## src/rtl/fetch_ctrl.sv

```systemverilog
// Fetch-stage sequencer: next-PC selection, stall/redirect control, tracking of the single
// in-flight instruction-memory read, and a small skid buffer feeding decode.
module fetch_ctrl #(
    parameter int unsigned    XLEN      = 32,
    parameter logic [XLEN-1:0] RESET_PC = '0,
    parameter int unsigned    BUF_DEPTH = 2
) (
    input  logic            clk,
    input  logic            reset,
    input  logic [XLEN-1:0] pc_cur,
    input  logic [XLEN-1:0] instr_in,
    output logic [XLEN-1:0] pc_update,
    output logic            stall,
    output logic            mispredicted,
    input  logic            redirect_valid,
    input  logic [XLEN-1:0] redirect_pc,
    input  logic            bp_taken,
    input  logic [XLEN-1:0] bp_target,
    output logic            out_valid,
    input  logic            out_ready,
    output logic [XLEN-1:0] out_pc,
    output logic [XLEN-1:0] out_instr,
    output logic            out_pred_taken
);

    localparam int unsigned PTR_W = $clog2(BUF_DEPTH);
    localparam int unsigned CNT_W = PTR_W + 1;

    logic [CNT_W-1:0] count_q, count_d;
    logic [PTR_W-1:0] head_q, head_d;
    logic [PTR_W-1:0] tail_q, tail_d;
    logic             iss_valid_q, iss_valid_d;
    logic [XLEN-1:0]  iss_pc_q, iss_pc_d;
    logic             iss_pred_q, iss_pred_d;

    logic [XLEN-1:0]  buf_pc_q    [BUF_DEPTH];
    logic [XLEN-1:0]  buf_pc_d    [BUF_DEPTH];
    logic [XLEN-1:0]  buf_instr_q [BUF_DEPTH];
    logic [XLEN-1:0]  buf_instr_d [BUF_DEPTH];
    logic             buf_pred_q  [BUF_DEPTH];
    logic             buf_pred_d  [BUF_DEPTH];

    logic             deq;
    logic             enq;
    logic [CNT_W:0]   occ;

    // Occupancy once this cycle's dequeue and the in-flight read have settled.
    assign occ = {1'b0, count_q} - (CNT_W + 1)'(deq) + (CNT_W + 1)'(iss_valid_q);

    always_comb begin
        if (reset) begin
            pc_update = RESET_PC;
        end else if (redirect_valid) begin
            pc_update = redirect_pc;
        end else if (bp_taken) begin
            pc_update = bp_target;
        end else begin
            pc_update = pc_cur + XLEN'(4);
        end
    end

    assign mispredicted   = redirect_valid & ~reset;
    assign out_valid      = ~reset & ~redirect_valid & (count_q != '0);
    assign deq            = out_valid & out_ready;
    assign enq            = iss_valid_q & ~redirect_valid;
    assign stall          = ~reset & ~redirect_valid & (occ >= (CNT_W + 1)'(BUF_DEPTH));
    assign out_pc         = buf_pc_q[head_q];
    assign out_instr      = buf_instr_q[head_q];
    assign out_pred_taken = buf_pred_q[head_q];

    always_comb begin
        count_d     = count_q;
        head_d      = head_q;
        tail_d      = tail_q;
        buf_pc_d    = buf_pc_q;
        buf_instr_d = buf_instr_q;
        buf_pred_d  = buf_pred_q;
        iss_valid_d = ~stall & ~redirect_valid;
        iss_pc_d    = iss_pc_q;
        iss_pred_d  = iss_pred_q;

        if (iss_valid_d) begin
            iss_pc_d   = pc_cur;
            iss_pred_d = bp_taken;
        end

        if (redirect_valid) begin
            // Flush: the in-flight read and every buffered entry are wrong-path.
            count_d = '0;
            head_d  = tail_q;
        end else begin
            if (enq) begin
                buf_pc_d[tail_q]    = iss_pc_q;
                buf_instr_d[tail_q] = instr_in;
                buf_pred_d[tail_q]  = iss_pred_q;
                tail_d              = tail_q + PTR_W'(1);
            end
            if (deq) begin
                head_d = head_q + PTR_W'(1);
            end
            count_d = count_q + CNT_W'(enq) - CNT_W'(deq);
        end
    end

    always_ff @(posedge clk) begin
        if (reset) begin
            count_q     <= '0;
            head_q      <= '0;
            tail_q      <= '0;
            iss_valid_q <= 1'b0;
        end else begin
            count_q     <= count_d;
            head_q      <= head_d;
            tail_q      <= tail_d;
            iss_valid_q <= iss_valid_d;
        end
    end

    always_ff @(posedge clk) begin
        iss_pc_q    <= iss_pc_d;
        iss_pred_q  <= iss_pred_d;
        buf_pc_q    <= buf_pc_d;
        buf_instr_q <= buf_instr_d;
        buf_pred_q  <= buf_pred_d;
    end

    // The stall rule must keep a slot free for every read that is issued.
    always_ff @(posedge clk) begin
        if (!reset && enq) begin
            assert (count_q != CNT_W'(BUF_DEPTH));
        end
    end

endmodule

```

## config.mk

```make
export PLATFORM = asap7
export DESIGN_NAME = fetch_ctrl
export DESIGN_NICKNAME = d
export VERILOG_FILES = /design/src/rtl/fetch_ctrl.sv
export SDC_FILE = /design/constraint.sdc
export NUM_CORES = 1
export LEC_CHECK = 0
export ABC_AREA = 1
export BUFFER_PORTS_ARGS = -buffer_cell BUFx2_ASAP7_75t_R
export CAP_MARGIN = 20
export CORE_ASPECT_RATIO = 2
export CORE_MARGIN = 2.5
export CORE_UTILIZATION = 45
export CORNER = BC
export CTS_BUF_LIST = BUFx16f_ASAP7_75t_R
export CTS_CLUSTER_DIAMETER = 50
export DETAILED_ROUTE_END_ITERATION = 10
export GPL_TIMING_DRIVEN = 0
export HOLD_SLACK_MARGIN = 5.0
export PLACE_DENSITY = 0.79
export SLEW_MARGIN = 25
export SYNTH_ARGS = -nofsm -noshare
export SYNTH_HDL_FRONTEND = slang
export SYNTH_SLANG_ARGS = --single-unit
```

## constraint.sdc

```tcl
# times in ps, capacitances in fF
create_clock -name clk -period 180 [get_ports clk]
set_input_delay 27 -clock clk [delete_from_list [all_inputs] [get_ports clk]]
set_output_delay 27 -clock clk [all_outputs]
set_load 1 [all_outputs]
```

**After elaboration in Yosys (flattened, before gate mapping)**

Cells that the tools add are included.

- Register bits: 168
- Output and inout port bits: 100
- Word-level logic and storage cells: 61

- $add $sub $neg: 7
- Magnitude comparators: 4
- Muxes and demuxes: 21
- Bitwise operators: 12
- Reduce and logical (&&, ||, !) cells: 5

Operator list:

| kind | count |
|---|---|
| two-way mux 32 bit | 10 |
| bitwise mux 64 bit | 2 |
| adder 32 x 3 -> 32 bit, second input constant | 1 |
| demux 32 bit (select 1 bit) | 1 |
| bitwise AND 1 bit | 7 |
| two-way mux 1 bit | 6 |
| greater-or-equal comparator 2 bit, second input constant | 2 |
| NOT 1 -> 2 bit | 2 |
| nonzero test 2 bit | 2 |
| adder 3 x 1 -> 3 bit | 1 |
| greater-or-equal comparator 3 x 2 -> 1 bit, second input constant | 1 |
| NOT 1 bit | 3 |
| subtractor 2 x 1 -> 3 bit | 1 |
| adder 1 bit, second input constant | 2 |
| adder 2 x 1 -> 2 bit | 1 |
| bitwise mux 2 bit | 1 |
| < comparator 2 x 1 -> 1 bit, second input constant | 1 |
| AND reduction 2 bit | 1 |
| OR reduction 2 bit | 1 |
| subtractor 2 x 1 -> 2 bit | 1 |
| demux 1 bit (select 1 bit) | 1 |
| logical AND 1 bit | 1 |

**Longest topological paths before layout**

Gate-level depths: netlist of the first run.

- Depth after elaboration: 10
- Mapped depth: 10
- Mapped depth without buffers: 9

**Worst setup path after synthesis of the first run**

Ideal clock, no wire load.

- Kind: flip-flop to flip-flop
- From: register count_q[0]
- To: register iss_pc_q[1]
- Setup time: 14.9 ps
- Arrival: 185.7 ps
- Path slack: -20.6 ps
- Stages on the path, launching flop included: 10
- Buffers on the path: 3
- Clock period less this slack: 200.6 ps
- Cells stage by stage: DFFHQNx1 NAND2x1 NAND3x2 NAND2x1 AOI21x1 BUFx6f OR2x6 BUFx12f BUFx12f AOI21x1

- Word-level cells in the longest chain between the ends: 9

Ends and longest elaborated chain:

| item | line | RTL |
|---|---|---|
| from (decl) | 29 | `logic [CNT_W-1:0] count_q, count_d;` |
| from (signal assigned) | 112 | `count_q <= count_d;` |
| nonzero test 2 bit | 63 | `assign out_valid = ~reset & ~redirect_valid & (count_q != '0);` |
| bitwise AND 1 bit | 63 |  |
| bitwise AND 1 bit | 64 | `assign deq = out_valid & out_ready;` |
| subtractor 2 x 1 -> 3 bit * | 48 | `assign occ = {1'b0, count_q} - (CNT_W + 1)'(deq) + (CNT_W + 1)'(iss_valid_q);` |
| adder 3 x 1 -> 3 bit * | 48 |  |
| greater-or-equal comparator 3 x 2 -> 1 bit * | 66 | `assign stall = ~reset & ~redirect_valid & (occ >= (CNT_W + 1)'(BUF_DEPTH));` |
| bitwise AND 1 bit * | 66 |  |
| NOT 1 bit * | 78 | `iss_valid_d = ~stall & ~redirect_valid;` |
| bitwise AND 1 bit * | 78 |  |
| to (signal assigned) | 120 | `iss_pc_q <= iss_pc_d;` |
| to (decl) | 33 | `logic [XLEN-1:0] iss_pc_q, iss_pc_d;` |

Mark *: on every way between the ends. The rest lies on a longest branch, timed or not.
A chain may end at the register's enable or synchronous reset.

**Worst setup path in the final report of the first run**

- From: register head_q
- To: output out_instr[24]

- Word-level cells in the longest chain between the ends: 4

Ends and longest elaborated chain:

| item | line | RTL |
|---|---|---|
| from (decl) | 30 | `logic [PTR_W-1:0] head_q, head_d;` |
| from (signal assigned) | 108 | `head_q <= '0;` |
| from (signal assigned) | 113 | `head_q <= head_d;` |
| NOT 1 -> 2 bit (not written as such) | 68 | `assign out_instr = buf_instr_q[head_q];` |
| two-way mux 32 bit (not written as such) (3 in a row) | 68 |  |
| to (decl) | 22 | `output logic [XLEN-1:0] out_instr,` |

Every way passes these cells. The select of a mux whose other input is x is not followed.

==> results of run 1 <==
path summary, 6_finish.rpt:
kind / to / slack, ps
hold / removal: buf_instr_q[21]$_DFFE_PP_ / 7
hold reg to reg: buf_pc_q[13]$_DFFE_PP_ / 37
setup reg to reg: iss_pc_q[30]$_DFFE_PP_ / -26
setup / recovery: out_instr[24] / -38
what timing repair did:
action / in CTS / in global routing
gates resized for setup: 332 / 75
setup endpoints to repair: 248 / 170
setup buffers: 40 / 31
gates cloned: 11 / 4
hold endpoints to repair: 93 / 9
pin swaps: 99 / 51
hold buffers: 76 / 9
through the flow:
step / power, mW / TNS [ps]
2_1_floorplan: 2.90 / -453
3_3_place_gp: 3.24 / -3691
3_5_place_dp: 3.26 / -3719
4_1_cts: 5.12 / -2985
5_1_grt: 5.30 / -3905
6_report: 5.17 / -3004
cell families (layout without fill, tap and decap cells):
| group | Yosys count | count (layout) | share of synthesized area |
|---|---|---|---|
| buffers and inverters | 177 | 592 | 0.0840 |
| and+or+nand+nor | 352 | 352 | 0.258 |
| DFF | 168 | 168 | 0.368 |
| AOI/OAI and AO/OA | 366 | 366 | 0.278 |
| xor gates and xnor gates | 10 | 10 | 0.0120 |
registers in the layout (all words and copies together) (netlist names):
register / cells
tail_q: 1
iss_valid_q: 1
count_q: 2
iss_pred_q: 1
head_q: 1
buf_pred_q: 2
iss_pc_q: 32
buf_pc_q: 64
buf_instr_q: 64
where the power goes:
group | leakage, nW | total (mW) | switching, mW | internal (mW)
Clock | 7.18 | 1.69 | 0.679 | 1.01
Sequential | 25.0 | 2.10 | 0.224 | 1.87
Combinational | 95.0 | 1.37 | 0.608 | 0.766
layer usage:
metal	vias to the layer above	part of all wire	track usage
M7	-	0	0
M6	0	0	0
M5	0	0.038	0.0286
M4	110	0.15	0.0633
M3	727	0.52	0.201
M2	5883	0.30	0.154
M1	4331	-	-
cell usage in the layout, fill, tap and decap left out, types with 36 or more instances in the layout:
cell / count
NOR2x2: 64
NOR2x1: 87
AND3x1: 36
OAI21x1: 76
AO21x1: 183
INVx1: 89
NAND2x1: 71
BUFx2: 227
AOI21x1: 48
BUFx3: 164
OA21x2: 40
DFFHQNx1: 166
layout make-up:
cell class	count	area (um2)	area share
multi-input cells	728	78.9	0.413
flip-flops and latches	168	49.0	0.257
repair buffers	388	35.6	0.187
plain buffers	79	9.58	0.0501
clock buffers	19	6.09	0.0319
well taps	178	5.19	0.0272
inverters	93	4.14	0.0217
clock inverters	13	2.52	0.0132
worst max-delay path: stages (launching register included):
cell and delay (ps):
DFFHQNx1 39, BUFx6f 20, BUFx12f 18, BUFx12f 17, NOR2x2 9, AO21x1 17, BUFx3 13
==> flow_summary.json, run 1 <==
{
  "status": "finished, violations left",
  "violations": "setup timing",
  "cts_root_buf": "BUFx16f",
  "post-route-util": 0.657,
  "path_class": "reg2out",
  "netlist_area_um2": 133,
  "grt_pass1_vias": 10400,
  "cts_buffers": 17,
  "synth_area_leaders": "DFFHQNx1 37%, AO21x1 12%, NOR2x1 9.8%",
  "initial_core_util": 0.458,
  "hpwlAfterDp_um": 3000,
  "crit_path_end_kind": "output port",
  "synth_top_area_cell": "DFFHQNx1",
  "num_rows": 89,
  "period_minus_slack_ps": 218,
  "setup_viol": 124,
  "fin_cells": 1666,
  "ys_types": 30,
  "syn2layout_area_growth_pct": 43.4,
  "clk_latency_ps": 48,
  "gr-usage-all-layers": 0.0921,
  "grt_pass1_wl_um": 5850,
  "worst_slew_pin_slew_ps": 67.6,
  "ys_top_cells_by_count": "183 x AO21x1, 168 x DFFHQNx1, 149 x NOR2x1",
  "finalCritPeriodShare": 1.21,
  "yosysWarnings": 1,
  "finalWirelength_um": 4030,
  "m2Wirelength_um": 1200,
  "coreArea_um2": 291,
  "die_y_um": 29.3,
  "synth.top_cell.area_share": 0.368,
  "drt-initial-drc-count": 204,
  "cts_tree": "built",
  "syn_inst": 1073,
  "preCtsSetupSlack_ps": -66.3,
  "wl_m3_um": 2080,
  "clock.fmax_ghz": 4.59,
  "io_buffers": 221,
  "die_x_um": 17.2,
  "clock_skew_ps": 5.98,
  "cts-htree-levels": 4,
  "hold_path.class": "in2reg",
  "hold_start": "instr_in[21]",
  "antenna_cells": 0,
  "syn-num-nets": 1206,
  "whs_ps": 7.36,
  "wl_per_cell_um": 2.42,
  "vias": 11100,
  "cp.required_ps": 153,
  "hold_viol_final": 0,
  "num_io_pins": 233,
  "drc_errors": 0,
  "dominantRegCellSynth": "DFFHQNx1",
  "arrival_ps": 191,
  "grt_max_degree": 17,
  "drt-pass1-iter-count": 4,
  "layout_setup_ws_ps": -38.0,
  "gr-total-overflow": 0,
  "irDropWorstVdd_mv": 13.8,
  "whs_path_depth": 3,
  "fillCellCount": 1242,
  "clock_path_buffers": 2,
  "worstPathMaxFanout": 7,
  "fin_nets": 1608,
  "clk_pin_slew_ps": 12,
  "syn_avg_cell_area_um2": 0.124,
  "yosys_register_bits": 168,
  "globalplace.congestion": 0.581,
  "leakage_nw": 127,
  "rsz0062_at_grt": "true",
  "dp.cells": 1472,
  "synth_most_common_cell": "AO21x1",
  "yosysSeqAreaShare": 0.368,
  "p_per_area_mw_per_mm2": 27000,
  "cts.sinks": 168,
  "cap_violations": 0,
  "wl_m4_um": 602,
  "drive_gt1_frac": 0.450,
  "maxSlewViolCount": 0,
  "dpl_cell_area_um2": 155,
  "r2r_cells": 8,
  "critPathLaunchType": "register",
  "drtAntennaViolNets": 0,
  "async_flop_share": 0,
  "postLayoutCellArea_um2": 191,
  "die_area_um2": 504,
  "r2r_start": "count_q[0]$_SDFF_PP0_",
  "slew-limit-headroom": 0.789,
  "crit_start": "head_q$_SDFFE_PP0P_",
  "avgViaCountPerCell": 6.63
}
(Power assumes the default switching activity.)
==> run 2: changes to the inputs <==
--- a/config.mk
+++ b/config.mk
@@ -10,14 +10,14 @@
 export CAP_MARGIN = 20
 export CORE_ASPECT_RATIO = 2
 export CORE_MARGIN = 2.5
-export CORE_UTILIZATION = 45
+export CORE_UTILIZATION = 40
 export CORNER = BC
 export CTS_BUF_LIST = BUFx16f_ASAP7_75t_R
 export CTS_CLUSTER_DIAMETER = 50
 export DETAILED_ROUTE_END_ITERATION = 10
 export GPL_TIMING_DRIVEN = 0
 export HOLD_SLACK_MARGIN = 5.0
-export PLACE_DENSITY = 0.79
+export PLACE_DENSITY = 0.72
 export SLEW_MARGIN = 25
 export SYNTH_ARGS = -nofsm -noshare
 export SYNTH_HDL_FRONTEND = slang
==> constraint.sdc (replaced) <==
# times in ps, capacitances in fF
create_clock -name clk -period 194 [get_ports clk]
set_input_delay 29.1 -clock clk [delete_from_list [all_inputs] [get_ports clk]]
set_output_delay 29.1 -clock clk [all_outputs]
set_load 1 [all_outputs]
==> run 2 against run 1 <==
Sequential power decreased by 7%; final cell count down 1.7%; combinational power is 9% lower; via count down 4.5%; setup slack better by 16 ps; the run still ends with setup timing unresolved.
==> flow_summary.json, run 2 (synthesis results as in run 1) <==
{
  "finalSetupTns_ps": -2077,
  "worstSetupEndpoint": "out_pc[27]",
  "clockPowerShare": 0.332,
  "die_area_um2": 552,
  "cts_buffers": 17,
  "grt_max_degree": 17,
  "top_regs": "buf_instr_q (64), buf_pc_q (64), iss_pc_q (32)",
  "hpwlAfterDp_um": 3050,
  "critPathLaunchType": "register",
  "path_class": "reg2out",
  "coreArea_um2": 326,
  "cts.sinks": 168,
  "leakage_nw": 122,
  "finalPower_mw": 4.77,
  "drt-initial-drc-count": 132,
  "grt_pass1_vias": 10200,
  "clk_pin_slew_ps": 11,
  "die_x_um": 17.9,
  "finalWirelength_um": 3910,
  "drive_gt1_frac": 0.436,
  "worst_slew_pin_slew_ps": 68.2,
  "cpPeakStageDelay_ps": 37,
  "initial_core_util": 0.409,
  "p_switching_mw": 1.40,
  "cap_violations": 0,
  "dpl_cell_area_um2": 155,
  "clock_path_buffers": 2,
  "wl_per_cell_um": 2.39,
  "p_per_area_mw_per_mm2": 25500,
  "r2r_cells": 9,
  "wl_m3_um": 1990,
  "power_frac_comb": 0.259,
  "arrival_ps": 187,
  "gr-usage-all-layers": 0.0835,
  "syn2layout_area_growth_pct": 40.1,
  "worstPathMaxFanout": 6,
  "cts_tree": "built",
  "post-route-util": 0.573,
  "antenna_cells": 0,
  "drtAntennaViolNets": 0,
  "clock.fmax_ghz": 4.62,
  "crit_start": "head_q$_SDFFE_PP0P_",
  "postLayoutCellArea_um2": 187,
  "grt_pass1_wl_um": 5810,
  "mostFrequentLayoutCell": "BUFx2",
  "num_io_pins": 233,
  "crit_chain": "BUFx6f, BUFx12f, BUFx4, AO21x1, BUFx3",
  "slowest_stage": "DFFHQNx1",
  "p_seq_frac": 0.409,
  "wl_m4_um": 543,
  "clk_latency_ps": 50,
  "layout_setup_ws_ps": -22.3,
  "avgViaCountPerCell": 6.45,
  "hold_viol_final": 0,
  "regToRegEndpoint": "iss_pc_q[8]$_DFFE_PP_",
  "setup_viol": 160,
  "irDropWorstVdd_mv": 11.1,
  "vias": 10600,
  "crit_path_end_kind": "output port",
  "maxSlewViolCount": 0,
  "whs_ps": 6.46,
  "violations": "setup timing",
  "gr-total-overflow": 0,
  "m2Wirelength_um": 1260,
  "sw_frac_of_total": 0.294,
  "cts-htree-levels": 4,
  "status": "finished, violations left",
  "clock_skew_ps": 4.72,
  "r2r_start": "count_q[0]$_SDFF_PP0_",
  "power.internal_mw": 3.37,
  "final_cell_mix": "228 x BUFx2, 183 x AO21x1, 167 x DFFHQNx1",
  "drc_errors": 0,
  "drt-pass1-iter-count": 4,
  "period_minus_slack_ps": 216,
  "cp.required_ps": 165,
  "finalCritPeriodShare": 1.12,
  "num_rows": 94,
  "globalplace.congestion": 0.574,
  "fin_nets": 1569,
  "rsz0062_at_grt": "true",
  "io_buffers": 221,
  "regToRegSetupSlack_ps": -19,
  "cts_root_buf": "BUFx16f",
  "die_y_um": 30.8,
  "slew-limit-headroom": 0.787,
  "hold_path.class": "in2reg"
}
==> run 2: cell types whose count changed in the layout (fill, tap and decap cells not counted), moves of 4 or more <==
| cell | delta |
|---|---|
| BUFx4f | -4 |
| NOR2x2 | +5 |
| BUFx6f | -10 |
| BUFx3 | -25 |
| NOR2x1 | -5 |
==> run 2: critical path: cells and delay by family, from the launching register on <==
family	cells	cell delay [ps]
AOI/OAI and AO/OA	1	18
DFF	1	37
buffers and inverters	4	76
==> run 2: through the flow <==
stage	setup WS, ps	instances
6_report	-22.3	1637
5_1_grt	-30.1	1637
4_1_cts	-27.9	1627
3_5_place_dp	-52.6	1482
3_3_place_gp	-53.1	1482
2_1_floorplan	-1.31	1073
==> run 2: area by class of cell <==
cell class                      instances  area, um2
Buffer                                 80       8.98
Timing Repair Buffer                  348       31.8
Fill cell                            1567        139
Clock buffer                           19       6.09
Sequential cell                       168       49.0
Clock inverter                         13       2.14
Tap cell                              188       5.48
Multi-Input combinational cell        728       79.1
Inverter                               93       4.13
==> run 2: timing repair <==
| action | CTS | global route |
|---|---|---|
| endpoints found under the setup margin | 181 | 179 |
| endpoints found under the hold margin | 96 | 0 |
| pin swaps | 78 | 54 |
| setup buffers | 37 | 12 |
| gates resized for setup | 288 | 69 |
| hold buffers | 65 | 0 |
| gates cloned | 12 | 2 |
==> run 2: how the worst min path moves through the flow <==
stage / cells past startpoint / to / startpoint
finish: 3 / buf_instr_q[26]$_DFFE_PP_ / instr_in[26]
global route: 3 / buf_instr_q[26]$_DFFE_PP_ / instr_in[26]
CTS: 4 / iss_pc_q[2]$_DFFE_PP_ / pc_cur[2]
detailed placement: 1 / buf_pc_q[19]$_DFFE_PP_ / iss_pc_q[19]$_DFFE_PP_
global placement: 1 / buf_pc_q[16]$_DFFE_PP_ / iss_pc_q[16]$_DFFE_PP_
floorplan: 2 / iss_pc_q[0]$_DFFE_PP_ / pc_cur[0]
==> run 2: power groups by stage <==
| stage | Combinational [mW] | Clock, mW | Sequential (mW) |
|---|---|---|---|
| 2_1_floorplan | 0.762 | 0 | 1.93 |
| 3_3_place_gp | 1.07 | 0 | 1.94 |
| 3_5_place_dp | 1.08 | 0 | 1.95 |
| 4_1_cts | 1.23 | 1.59 | 1.94 |
| 5_1_grt | 1.30 | 1.64 | 1.96 |
| 6_report | 1.24 | 1.58 | 1.95 |
==> run 2: per-layer routing <==
metal,track usage,share of wire,vias up
M4,0.0547,0.14,80
M1,-,-,4253
M7,0,0,-
M6,0,0,0
M5,0.0248,0.030,0
M2,0.148,0.32,5639
M3,0.178,0.51,582
